**src/rtl/rc4_xor_stream_if.sv**
```systemverilog
// rc4_xor_stream_if
//   Handshake bundle for the RC4 keystream XOR stage.
//   Contains the control (start/msg_len/busy/done), the keystream input
//   (ks_*), the message input (din_*) and the result output (dout_*).
//   master: the side that drives start, keystream, message and dout_ready.
//   slave : the XOR stage itself.
interface rc4_xor_stream_if #(
  parameter int LEN_W = 16
);
  logic             start;
  logic [LEN_W-1:0] msg_len;
  logic             ks_valid;
  logic [7:0]       ks_data;
  logic             ks_ready;
  logic             din_valid;
  logic [7:0]       din_data;
  logic             din_ready;
  logic             dout_valid;
  logic [7:0]       dout_data;
  logic             dout_ready;
  logic             busy;
  logic             done;

  modport master (
    output start, msg_len, ks_valid, ks_data, din_valid, din_data, dout_ready,
    input  ks_ready, din_ready, dout_valid, dout_data, busy, done
  );

  modport slave (
    input  start, msg_len, ks_valid, ks_data, din_valid, din_data, dout_ready,
    output ks_ready, din_ready, dout_valid, dout_data, busy, done
  );
endinterface

```
**src/rtl/rc4_xor_stream.sv**
```systemverilog
// rc4_xor_stream
//   Consumer end of the RC4 keystream: buffers keystream bytes in a small
//   FIFO and XORs each with one message byte (encrypt == decrypt).
//   Valid/ready backpressure on keystream, message and result sides.
// Ports
//   clk    : clock, rising edge
//   rst_n  : asynchronous reset, active low (aborts a message, no done)
//   bus    : rc4_xor_stream_if.slave
//            start/msg_len in, busy/done out
//            ks_valid/ks_data in, ks_ready out
//            din_valid/din_data in, din_ready out
//            dout_valid/dout_data out (registered), dout_ready in
// Configuration
//   RC4_DROP_EN : when defined, the first DROP_BYTES keystream bytes of
//                 every message are accepted and discarded (RC4-drop[n]).
module rc4_xor_stream #(
  parameter int FIFO_DEPTH = 8,
  parameter int LEN_W      = 16,
  parameter int DROP_BYTES = 256
) (
  input  logic             clk,
  input  logic             rst_n,
  rc4_xor_stream_if.slave  bus
);
  localparam int          AW   = $clog2(FIFO_DEPTH);
  localparam logic [AW:0] FULL = (AW+1)'(FIFO_DEPTH);

  typedef enum logic [1:0] {S_IDLE, S_DROP, S_RUN, S_DONE} state_t;

  state_t           r_state;
  logic [7:0]       r_mem [FIFO_DEPTH];
  logic [AW-1:0]    r_wptr, r_rptr;
  logic [AW:0]      r_cnt;
  logic [LEN_W-1:0] r_rem;
  logic             r_dvld;
  logic [7:0]       r_ddata;
  logic             r_busy, r_done;

  logic w_ks_ready, w_din_ready, w_push, w_pop, w_out_hs, w_start;

`ifdef RC4_DROP_EN
  localparam int DW = (DROP_BYTES > 1) ? $clog2(DROP_BYTES) : 1;
  logic [DW-1:0] r_drop;
  logic          w_ks_hs;
  assign w_ks_hs = bus.ks_valid & w_ks_ready;
`endif

  // Full test uses the registered count only, so a same-cycle pop never
  // lets a push into a full FIFO.
`ifdef RC4_DROP_EN
  assign w_ks_ready = (r_state == S_DROP) | ((r_state == S_RUN) & (r_cnt < FULL));
`else
  assign w_ks_ready = (r_state == S_RUN) & (r_cnt < FULL);
`endif

  assign w_din_ready = (r_state == S_RUN) & (r_rem != '0) & (r_cnt != '0) &
                       (~r_dvld | bus.dout_ready);
  assign w_push   = bus.ks_valid & w_ks_ready & (r_state == S_RUN);
  assign w_pop    = bus.din_valid & w_din_ready;
  assign w_out_hs = r_dvld & bus.dout_ready;
  assign w_start  = bus.start & (r_state == S_IDLE);

  assign bus.ks_ready   = w_ks_ready;
  assign bus.din_ready  = w_din_ready;
  assign bus.dout_valid = r_dvld;
  assign bus.dout_data  = r_ddata;
  assign bus.busy       = r_busy;
  assign bus.done       = r_done;

  // Storage needs no reset: it is only read behind a non-zero count.
  always_ff @(posedge clk) begin
    if (w_push) r_mem[r_wptr] <= bus.ks_data;
  end

  always_ff @(posedge clk or negedge rst_n) begin
    if (!rst_n) begin
      r_state <= S_IDLE;
      r_wptr  <= '0;
      r_rptr  <= '0;
      r_cnt   <= '0;
      r_rem   <= '0;
      r_dvld  <= 1'b0;
      r_ddata <= '0;
      r_busy  <= 1'b0;
      r_done  <= 1'b0;
`ifdef RC4_DROP_EN
      r_drop  <= '0;
`endif
    end else begin
      // FIFO pointers/count; an accepted start flushes leftover keystream.
      if (w_start) begin
        r_wptr <= '0;
        r_rptr <= '0;
        r_cnt  <= '0;
      end else begin
        if (w_push) r_wptr <= r_wptr + AW'(1);
        if (w_pop)  r_rptr <= r_rptr + AW'(1);
        case ({w_push, w_pop})
          2'b10:   r_cnt <= r_cnt + (AW+1)'(1);
          2'b01:   r_cnt <= r_cnt - (AW+1)'(1);
          default: ;
        endcase
      end

      // Result register: din_ready already guarantees the slot is free.
      if (w_pop) begin
        r_dvld  <= 1'b1;
        r_ddata <= bus.din_data ^ r_mem[r_rptr];
        r_rem   <= r_rem - LEN_W'(1);
      end else if (w_out_hs) begin
        r_dvld  <= 1'b0;
      end

      case (r_state)
        S_IDLE: begin
          if (bus.start) begin
            r_rem  <= bus.msg_len;
            r_busy <= 1'b1;
`ifdef RC4_DROP_EN
            r_drop <= '0;
`endif
            if (bus.msg_len == '0) r_state <= S_DONE;
`ifdef RC4_DROP_EN
            else                   r_state <= S_DROP;
`else
            else                   r_state <= S_RUN;
`endif
          end
        end
        S_DROP: begin
`ifdef RC4_DROP_EN
          if (w_ks_hs) begin
            r_drop <= r_drop + DW'(1);
            if (r_drop == DW'(DROP_BYTES - 1)) r_state <= S_RUN;
          end
`else
          r_state <= S_IDLE;
`endif
        end
        S_RUN: begin
          // Last result leaves when nothing is left to accept.
          if ((r_rem == '0) && w_out_hs) begin
            r_state <= S_DONE;
            r_done  <= 1'b1;
            r_busy  <= 1'b0;
          end
        end
        S_DONE: begin
          // Entry from RUN already raised done; the zero-length entry
          // raises it here so done is still a single pulse.
          if (r_done) begin
            r_done  <= 1'b0;
            r_state <= S_IDLE;
          end else begin
            r_done  <= 1'b1;
            r_busy  <= 1'b0;
          end
        end
        default: r_state <= S_IDLE;
      endcase
    end
  end
endmodule
```
**src/flat_wrapper.sv**
```systemverilog
// flat-port wrapper written by rule: the top's interface ports become plain ports
module rc4_xor_stream_flat 
#(
  parameter int FIFO_DEPTH = 8,
  parameter int LEN_W      = 16,
  parameter int DROP_BYTES = 256
)
  (clk, rst_n, bus_start, bus_msg_len, bus_ks_valid, bus_ks_data, bus_din_valid, bus_din_data, bus_dout_ready, bus_ks_ready, bus_din_ready, bus_dout_valid, bus_dout_data, bus_busy, bus_done);
  rc4_xor_stream_if #(.LEN_W(LEN_W)) bus_i ();
  input  logic clk;
  input  logic rst_n;
  input wire logic [$bits(bus_i.start)-1:0] bus_start;
  input wire logic [$bits(bus_i.msg_len)-1:0] bus_msg_len;
  input wire logic [$bits(bus_i.ks_valid)-1:0] bus_ks_valid;
  input wire logic [$bits(bus_i.ks_data)-1:0] bus_ks_data;
  input wire logic [$bits(bus_i.din_valid)-1:0] bus_din_valid;
  input wire logic [$bits(bus_i.din_data)-1:0] bus_din_data;
  input wire logic [$bits(bus_i.dout_ready)-1:0] bus_dout_ready;
  output wire logic [$bits(bus_i.ks_ready)-1:0] bus_ks_ready;
  output wire logic [$bits(bus_i.din_ready)-1:0] bus_din_ready;
  output wire logic [$bits(bus_i.dout_valid)-1:0] bus_dout_valid;
  output wire logic [$bits(bus_i.dout_data)-1:0] bus_dout_data;
  output wire logic [$bits(bus_i.busy)-1:0] bus_busy;
  output wire logic [$bits(bus_i.done)-1:0] bus_done;
  assign bus_i.start = bus_start;
  assign bus_i.msg_len = bus_msg_len;
  assign bus_i.ks_valid = bus_ks_valid;
  assign bus_i.ks_data = bus_ks_data;
  assign bus_i.din_valid = bus_din_valid;
  assign bus_i.din_data = bus_din_data;
  assign bus_i.dout_ready = bus_dout_ready;
  assign bus_ks_ready = bus_i.ks_ready;
  assign bus_din_ready = bus_i.din_ready;
  assign bus_dout_valid = bus_i.dout_valid;
  assign bus_dout_data = bus_i.dout_data;
  assign bus_busy = bus_i.busy;
  assign bus_done = bus_i.done;
  rc4_xor_stream #(.FIFO_DEPTH(FIFO_DEPTH), .LEN_W(LEN_W), .DROP_BYTES(DROP_BYTES)) u_core (.clk(clk), .rst_n(rst_n), .bus(bus_i));
endmodule
```
**config.mk**
```make
export PLATFORM = ihp-sg13g2
export DESIGN_NAME = rc4_xor_stream_flat
export DESIGN_NICKNAME = d
export VERILOG_FILES = /design/src/rtl/rc4_xor_stream_if.sv /design/src/rtl/rc4_xor_stream.sv /design/src/flat_wrapper.sv
export SDC_FILE = /design/constraint.sdc
export NUM_CORES = 1
export LEC_CHECK = 0
export ABC_CLOCK_PERIOD_IN_PS = 1700
export BUFFER_PORTS_ARGS = -buffer_cell sg13g2_buf_2
export CORE_MARGIN = 22
export CORE_UTILIZATION = 39
export CTS_CLUSTER_SIZE = 5
export DETAILED_ROUTE_END_ITERATION = 10
export GPL_ROUTABILITY_DRIVEN = 1
export PLACE_DENSITY = 0.63
export SYNTH_ARGS = -nofsm -noshare
export SYNTH_HDL_FRONTEND = slang
export SYNTH_SLANG_ARGS = --single-unit
```
**constraint.sdc**
```tcl
create_clock -name clk -period 1.7 [get_ports clk]
set_input_delay 0.255 -clock clk [delete_from_list [all_inputs] [get_ports clk]]
set_output_delay 0.255 -clock clk [all_outputs]
set_load 0.1 [all_outputs]
```
## Word level (Yosys, flattened, before mapping)

Memories as Yosys holds them, arrays and structs flattened.
Cells that the tools add are included.

| word-level totals | value |
|---|---|
| register bits | 39 |
| memory bits (writable) | 64 |
| input bits | 38 |
| output and inout port bits | 13 |
| logic and storage cells | 77 |
| memories | 1 |

| cells by class | value |
|---|---|
| add/subtract/negate cells | 5 |
| order comparisons | 1 |
| equal/unequal tests | 9 |
| mux-type cells | 25 |
| bitwise operators | 12 |
| reduce and logical (&&, ||, !) cells | 15 |

Memories:

| memory | depth | width | read ports | clocked after Yosys merged registers in | wr ports | RTL line | text |
|---|---|---|---|---|---|---|---|
| u_core.r_mem | 8 | 8 | 1 | 0 | 1 | rc4_xor_stream.sv:31 | `logic [7:0] r_mem [FIFO_DEPTH];` |

Operators by type and width:

| kind | number |
|---|---|
| two-way mux 16 bit | 3 |
| zero test 16 bit | 2 |
| nonzero test 16 bit | 1 |
| subtractor 16 x 1 -> 16 bit (second input constant) | 1 |
| two-way mux 3 bit | 4 |
| two-way mux 1 bit | 10 |
| bitwise AND 1 bit | 9 |
| one-hot mux 2 bit (4 select lines) | 1 |
| one-hot mux 4 bit (2 select lines) | 1 |
| nonzero test 2 bit | 4 |
| bitwise XOR 8 bit | 1 |
| adder 3 x 1 -> 3 bit (second input constant) | 2 |
| equality test 2 bit (second input constant) | 3 |
| two-way mux 2 bit | 3 |
| inequality test 2 bit (second input constant) | 3 |
| nonzero test 3 bit | 2 |
| adder 4 x 1 -> 4 bit (second input constant) | 1 |
| equality test 2 x 1 -> 1 bit (second input constant) | 2 |
| less-than comparator 4 bit (second input constant) | 1 |
| two-way mux 4 bit | 1 |
| AND reduction 4 bit | 1 |
| nonzero test 4 bit | 1 |
| subtractor 4 x 1 -> 4 bit (second input constant) | 1 |
| one-hot mux 1 bit (3 select lines) | 1 |
| other kinds (8) | 8 |

## Longest topological paths before layout

Gate-level depths: netlist (run 1).

| depth | value |
|---|---|
| word-level depth | 8 |
| mapped depth | 9 |
| mapped depth without buffers | 5 |

## Worst setup path before layout (run 1)

Ideal clock, no wire load.

| timing | value |
|---|---|
| path kind | register to output |
| start | reg u_core.r_rem[0] |
| end | out bus_din_ready |
| arrival time | 1.947 ns |
| required time | 1.445 ns |
| slack | -0.502 ns |
| cell stages (with the launch flop) | 8 |
| path buffers | 3 |
| path through | dfrbpq_1 buf_8 or4_1 buf_4 or4_1 buf_8 nor2_1 nor4_1 |

| on the way | value |
|---|---|
| cells in the longest elaborated chain, start to end | 4 |

RTL lines:

| element | RTL line | text |
|---|---|---|
| start: declaration | rc4_xor_stream.sv:34 | `logic [LEN_W-1:0] r_rem;` |
| start signal: assignment | rc4_xor_stream.sv:109 | `r_rem <= r_rem - LEN_W'(1);` |
| start signal: assignment | rc4_xor_stream.sv:117 | `r_rem <= bus.msg_len;` |
| nonzero test 16 bit | rc4_xor_stream.sv:56 | `assign w_din_ready = (r_state == S_RUN) & (r_rem != '0) & (r_cnt != '0) &` |
| bitwise AND 1 bit (3 in a row) | rc4_xor_stream.sv:56 |  |
| end: declaration | flat_wrapper.sv:20 | `output wire logic [$bits(bus_i.din_ready)-1:0] bus_din_ready;` |

No other way between the ends.

## Final worst setup path (run 1)

Ends and elaborated chain as after synthesis.

==> flow_summary.toml, run 1 <==
[floorplanning]
dieArea_um2 = 40200
io_pins = 51
n_tap_cell = 0
die_w_um = 200
rows = 41
chipHeight_um = 200
start_util_pct = 39.5
coreArea_um2 = 24200

[worst_setup_path]
crit_path_cell_trace = "or4_1 -> or4_1 -> nor2_2 -> nor4_2 -> buf_8"
crit_buf_inv = 1
slowest_delay_ps = 280
critPathLaunchType = "flip-flop"
slowest_stage = "or4_1"
cp.arrival_ps = 1340
crit_type = "flip-flop to primary output"
critPathTopFamily = "simple AND/OR/NAND/NOR gates"
path_common_cell = "or4_1"
path_max_fanout = 6
critPathCaptureType = "primary output"
critPathRequiredTime_ps = 1440

[synth]
synth.area.top_cells = "dfrbpq_1 53%, mux2_1 14%, mux4_1 6.4%"
netlist_instances = 431
ys_ff_latch = 103
synth_top_area_cell = "dfrbpq_1"
synth_comb_area_leader = "multiplexers"
synthXorXnorAreaFrac_pct = 3.19
synth_compound_area_share_pct = 4.20
synth_area_um2 = 9550
synth_mux_area_share_pct = 20.8
synth_top_area_share_pct = 52.8
synth_cell_type_count = 34
yosysWarnings = 1
syn_area_per_cell_um2 = 22.2
seq_area_frac_synth_pct = 52.8
synthSimpleGateAreaFrac_pct = 13.0

[layout]
nets = 604
n_fill_cell = 1364
antennaDiodeCount = 0
instances_no_fill = 573
layout_common_cells = "103 x dfrbpq_1, 76 x mux2_1, 64 x tiehi"
multi_input_area_um2 = 3960
seqCellArea_um2 = 5050
drive_above_1_share_pct = 16.9
syn_to_final_growth_pct = 16.6
mostFrequentLayoutCell = "dfrbpq_1"

[power]
peakVddDrop_v = 0.0221
leakagePower_nw = 888
powerDensity_nw_per_um2 = 847
power_mw = 9.43

[place]
place_ws_ps = 188
portBuffers = 50
place_inst = 540
dpl.hpwl_um = 12200
gp_congestion = 0.510

[timing]
fin_skew_ps = 6.79
period_share_pct = 93.8
maxSlewHeadroom_pct = 80.2
rsz0062_at_grt = "no"
fin_ws_ps = 106
drv_fanout = 1
drv_slew = 0
finalSetupTns_ps = 0
worst_slew_pin_slew_ps = 497
finalSetupViolations = 0
final-hold-violation-count = 0
fmax_ghz = 0.627
min_period_ps = 1590

[detailed_routing]
totalWireLength_um = 16600
wl_metal2_um = 8840
drt-pass1-iter-count = 4
metal3_length_um = 7490
antenna_left = 0
vias_per_cell = 6.13
drt-wirelength-per-cell_um = 28.9
remaining_drc_errors = 0
initialDrtViolationCount = 186
vias = 3515
metal4_length_um = 259

[cts]
path_clk_slew_ps = 30
cts.sinks = 103
cts_root_buf = "buf_8"
clock_path_buffers = 2
cts_hold_buffers = 0
clock_latency_ps = 300
cts_tree = "built"
cts_buffers = 17
cts_max_level = 4

[global_routing]
grt_first_pass_wirelength_um = 25400
grt_max_degree = 17
grt_pass1_vias = 3790
grt_overflow_total = 0
grt_usage_pct = 5.71
antenna_found_initial = 0

[status]
status = "finished, violations left"
violations = "max-fanout violations"

[run]
drv_cap = 0

[worst_hold_path]
hold_class = "input pin to flip-flop"
## worst min-delay path, delay by kind of cell
family          cells  cell delay, ps
simple gates        1              40
buf+inv             1              60
compound gates      1              40
## worst paths after layout
kind | to | cells past startpoint | startpoint | slack [ps]
worst max-delay path | bus_din_ready | 5 | u_core.r_rem[0] | 110
worst min-delay path | u_core.r_rem[10] | 3 | bus_msg_len[10] | 140
worst max register to register | u_core.r_rem[13] | 7 | u_core.r_rem[0] | 150
worst min register to register | u_core.bus.dout_data[2] | 2 | u_core.bus.dout_data[2] | 280
max in group asynchronous | u_core.bus.dout_data[3] | 3 | rst_n | 1010
min in group asynchronous | u_core.bus.dout_data[1] | 1 | rst_n | 180
## cell usage after synthesis
| cell type | n |
|---|---|
| a21o_1 | 3 |
| a21oi_1 | 8 |
| a21oi_2 | 1 |
| a22oi_1 | 2 |
| and2_1 | 3 |
| and3_1 | 1 |
| buf_1 | 18 |
| buf_2 | 5 |
| buf_4 | 12 |
| buf_8 | 7 |
| dfrbpq_1 | 103 |
| inv_1 | 8 |
| mux2_1 | 76 |
| mux4_1 | 16 |
| nand2_1 | 30 |
| nand2b_1 | 8 |
| nand3_1 | 9 |
| nand3b_1 | 4 |
| nand4_1 | 6 |
| nor2_1 | 18 |
| nor2b_1 | 5 |
| nor3_1 | 2 |
| nor3_2 | 2 |
| nor4_1 | 10 |
| nor4_2 | 8 |
| o21ai_1 | 28 |
| or2_1 | 3 |
| or2_2 | 1 |
| or3_1 | 4 |
| or3_2 | 2 |
| or4_1 | 6 |
| tiehi | 1 |
| xnor2_1 | 20 |
| xor2_1 | 1 |
## registers in the layout, summed over array words and instances (netlist names)
name / cells
u_core.r_cnt: 4
u_core.r_mem: 64
u_core.bus.done: 1
u_core.r_state: 2
u_core.bus.dout_valid: 1
u_core.r_rem: 16
u_core.bus.dout_data: 8
u_core.r_rptr: 3
u_core.bus.busy: 1
u_core.r_wptr: 3
## logic make-up (layout without fill, tap and decap cells)
group	Yosys count	in the layout
simple gates	122	122
flops	103	103
mux	92	92
buf+inv	50	129
compound gates	42	42
xor+xnor	21	21
other cells	1	64
## power breakdown
group | switching, mW | internal [mW] | total (mW)
Sequential | 0.405 | 4.56 | 4.96
Clock | 0.705 | 1.42 | 2.13
Combinational | 1.09 | 1.25 | 2.34
## stage by stage
step	hold slack [ps]	utilization [%]	cell area, µm²
floorplan	290	-	10000
global placement	273	42.4	10300
detailed placement	277	42.4	10300
CTS	111	45.8	11100
global route	116	46.0	11100
finish	135	46.0	11100
## metal layers
metal / global-route usage, % / vias to the layer above / part of all wire, %
Metal1: - / 1841 / -
Metal2: 13.8 / 1619 / 53
Metal3: 9.54 / 55 / 45
Metal4: 0.0113 / 0 / 1.6
Metal5: 0 / - / 0
## area by class of cell
class                      count  area share, %
multi-input combinational    277           35.6
sequential                   103           45.3
tie                           64           4.17
timing repair buffer          95           7.38
clock inverter                 9          0.440
inverter                       8          0.391
clock buffer                  17           6.73
## repair_timing
item / 4_1_cts / 5_1_grt
setup buffers: 0 / 7
pin swaps: 0 / 2
gates resized for setup: 1 / 3
setup endpoints to repair: 1 / 1
(Power assumes the default switching activity.)
==> run 2: changes to the inputs <==
--- a/config.mk
+++ b/config.mk
@@ -5,7 +5,7 @@
 export SDC_FILE = /design/constraint.sdc
 export NUM_CORES = 1
 export LEC_CHECK = 0
-export ABC_CLOCK_PERIOD_IN_PS = 1700
+export ABC_CLOCK_PERIOD_IN_PS = 1880
 export BUFFER_PORTS_ARGS = -buffer_cell sg13g2_buf_2
 export CORE_MARGIN = 22
 export CORE_UTILIZATION = 39
==> constraint.sdc (replaced) <==
create_clock -name clk -period 1.88 [get_ports clk]
set_input_delay 0.282 -clock clk [delete_from_list [all_inputs] [get_ports clk]]
set_output_delay 0.282 -clock clk [all_outputs]
set_load 0.1 [all_outputs]
==> run 2 against run 1 <==
Net effect:
- the flow still finishes with violations (max-fanout violations)
- hold slack better by 17 ps
- highest routed layer unchanged
- clock power down 9%
- non-clock buffer count down 11
- via count down 2.8%
==> flow_summary.toml, run 2 (synthesis gave the netlist of run 1 again) <==
[worst_hold_path]
hold_class = "input pin to flip-flop"

[worst_setup_path]
critPathRequiredTime_ps = 1600
path_max_fanout = 6
critPathCaptureType = "primary output"
critPathLaunchType = "flip-flop"
crit_type = "flip-flop to primary output"
cp.arrival_ps = 1470

[timing]
drv_slew = 0
finalSetupViolations = 0
period_share_pct = 93.4
rsz0062_at_grt = "no"
drv_fanout = 1
min_period_ps = 1760
fin_skew_ps = 7.58
worst_slew_pin_slew_ps = 421
maxSlewHeadroom_pct = 83.2
fmax_ghz = 0.569
finalSetupTns_ps = 0
final-hold-violation-count = 0

[cts]
cts_hold_buffers = 0
cts_buffers = 17
path_clk_slew_ps = 30
clock_path_buffers = 2
cts_tree = "built"
ctsResizeCount = 0
cts_setup_buffers = 0
cts.sinks = 103
cts_max_level = 4
cts_root_buf = "buf_8"
clock_latency_ps = 300

[global_routing]
grt_first_pass_wirelength_um = 25300
grt_pass1_vias = 3695
grt_overflow_total = 0
antenna_found_initial = 0
grt_max_degree = 17
grt_usage_pct = 5.69

[detailed_routing]
remaining_drc_errors = 0
drt-wirelength-per-cell_um = 29.6
vias = 3415
initialDrtViolationCount = 172
antenna_left = 0
wl_metal2_um = 8830
vias_per_cell = 6.08
totalWireLength_um = 16700
metal3_length_um = 7680
drt-pass1-iter-count = 5
top_layer_used = "Metal4"
metal4_length_um = 141

[layout]
mostFrequentLayoutCell = "dfrbpq_1"
layout_common_cells = "103 x dfrbpq_1, 76 x mux2_1, 64 x tiehi"
drive_above_1_share_pct = 15.3
instances_no_fill = 562
nets = 593
antennaDiodeCount = 0
largest_reg_flops = 64
largest-register = "u_core.r_mem"
syn_to_final_growth_pct = 15.3

[power]
switching_share_pct = 23.8
peakVddDrop_v = 0.0120
seqPwrFrac_pct = 52.7
pwr-share-clk_pct = 22.7
p_int_mw = 6.53
p_comb_share_pct = 24.6
switching_power_mw = 2.04
leakagePower_nw = 894
powerDensity_nw_per_um2 = 778

[floorplanning]
dieArea_um2 = 40200
coreArea_um2 = 24200
n_tap_cell = 0
io_pins = 51
start_util_pct = 39.5
rows = 41
die_w_um = 200
chipHeight_um = 200

[place]
portBuffers = 50
place_inst = 536
gp_congestion = 0.506
dpl.hpwl_um = 12600

[status]
status = "finished, violations left"
violations = "max-fanout violations"

[run]
drv_cap = 0
[run 2: cell types whose count changed in the layout (fill, tap and decap cells not counted), sizes merged]
cell	delta
buf	-11
[run 2: final timing paths]
kind                                           end  cells past startpoint                    start  slack [ps]
min in group asynchronous         u_core.r_rem[12]                      1                    rst_n         190
setup reg to reg           u_core.bus.dout_data[3]                      7          u_core.r_cnt[3]         320
setup / recovery                     bus_din_ready                      5          u_core.r_rem[0]         120
max in group asynchronous         u_core.r_wptr[1]                      3                    rst_n        1190
hold reg to reg            u_core.bus.dout_data[2]                      2  u_core.bus.dout_data[2]         290
hold / removal                    u_core.r_rem[12]                      3          bus_msg_len[12]         150
[run 2: metal layers]
layer | global-route usage, % | up-vias
Metal4 | 0 | 0
Metal5 | 0 | -
Metal1 | - | 1818
Metal2 | 13.7 | 1564
Metal3 | 9.53 | 33
[run 2: per-stage QoR]
stage	total power [mW]	setup slack (ps)	cell area, µm²	util, %	hold slack, ps
after floorplan	6.23	54.3	10000	-	290
after global placement	6.62	397	10200	42.3	280
after detailed placement	6.68	344	10200	42.3	282
after CTS	8.64	105	11000	45.6	131
after global routing	8.92	44.0	11000	45.6	140
final	8.56	124	11000	45.6	152
[run 2: power by group through the flow]
stage	clock network [mW]	registers (mW)	logic [mW]
finish	1.94	4.51	2.11
global route	2.05	4.59	2.28
CTS	1.97	4.53	2.14
detailed placement	0	4.55	2.13
global placement	0	4.53	2.09
floorplan	0	4.64	1.60
[run 2: worst max-delay path, stage by stage, from the launching register on]
cell	delay (ps)
dfrbpq_1	220
or4_1	280
or4_1	270
nor2_1	120
nor4_2	70
buf_2	210
[run 2: final cells by class]
class	instances	area, µm²
tie	64	464
multi-input combinational	277	3950
clock buffer	17	749
fill	1376	13200
timing repair buffer	84	713
clock inverter	9	49.0
sequential	103	5050
inverter	8	43.5
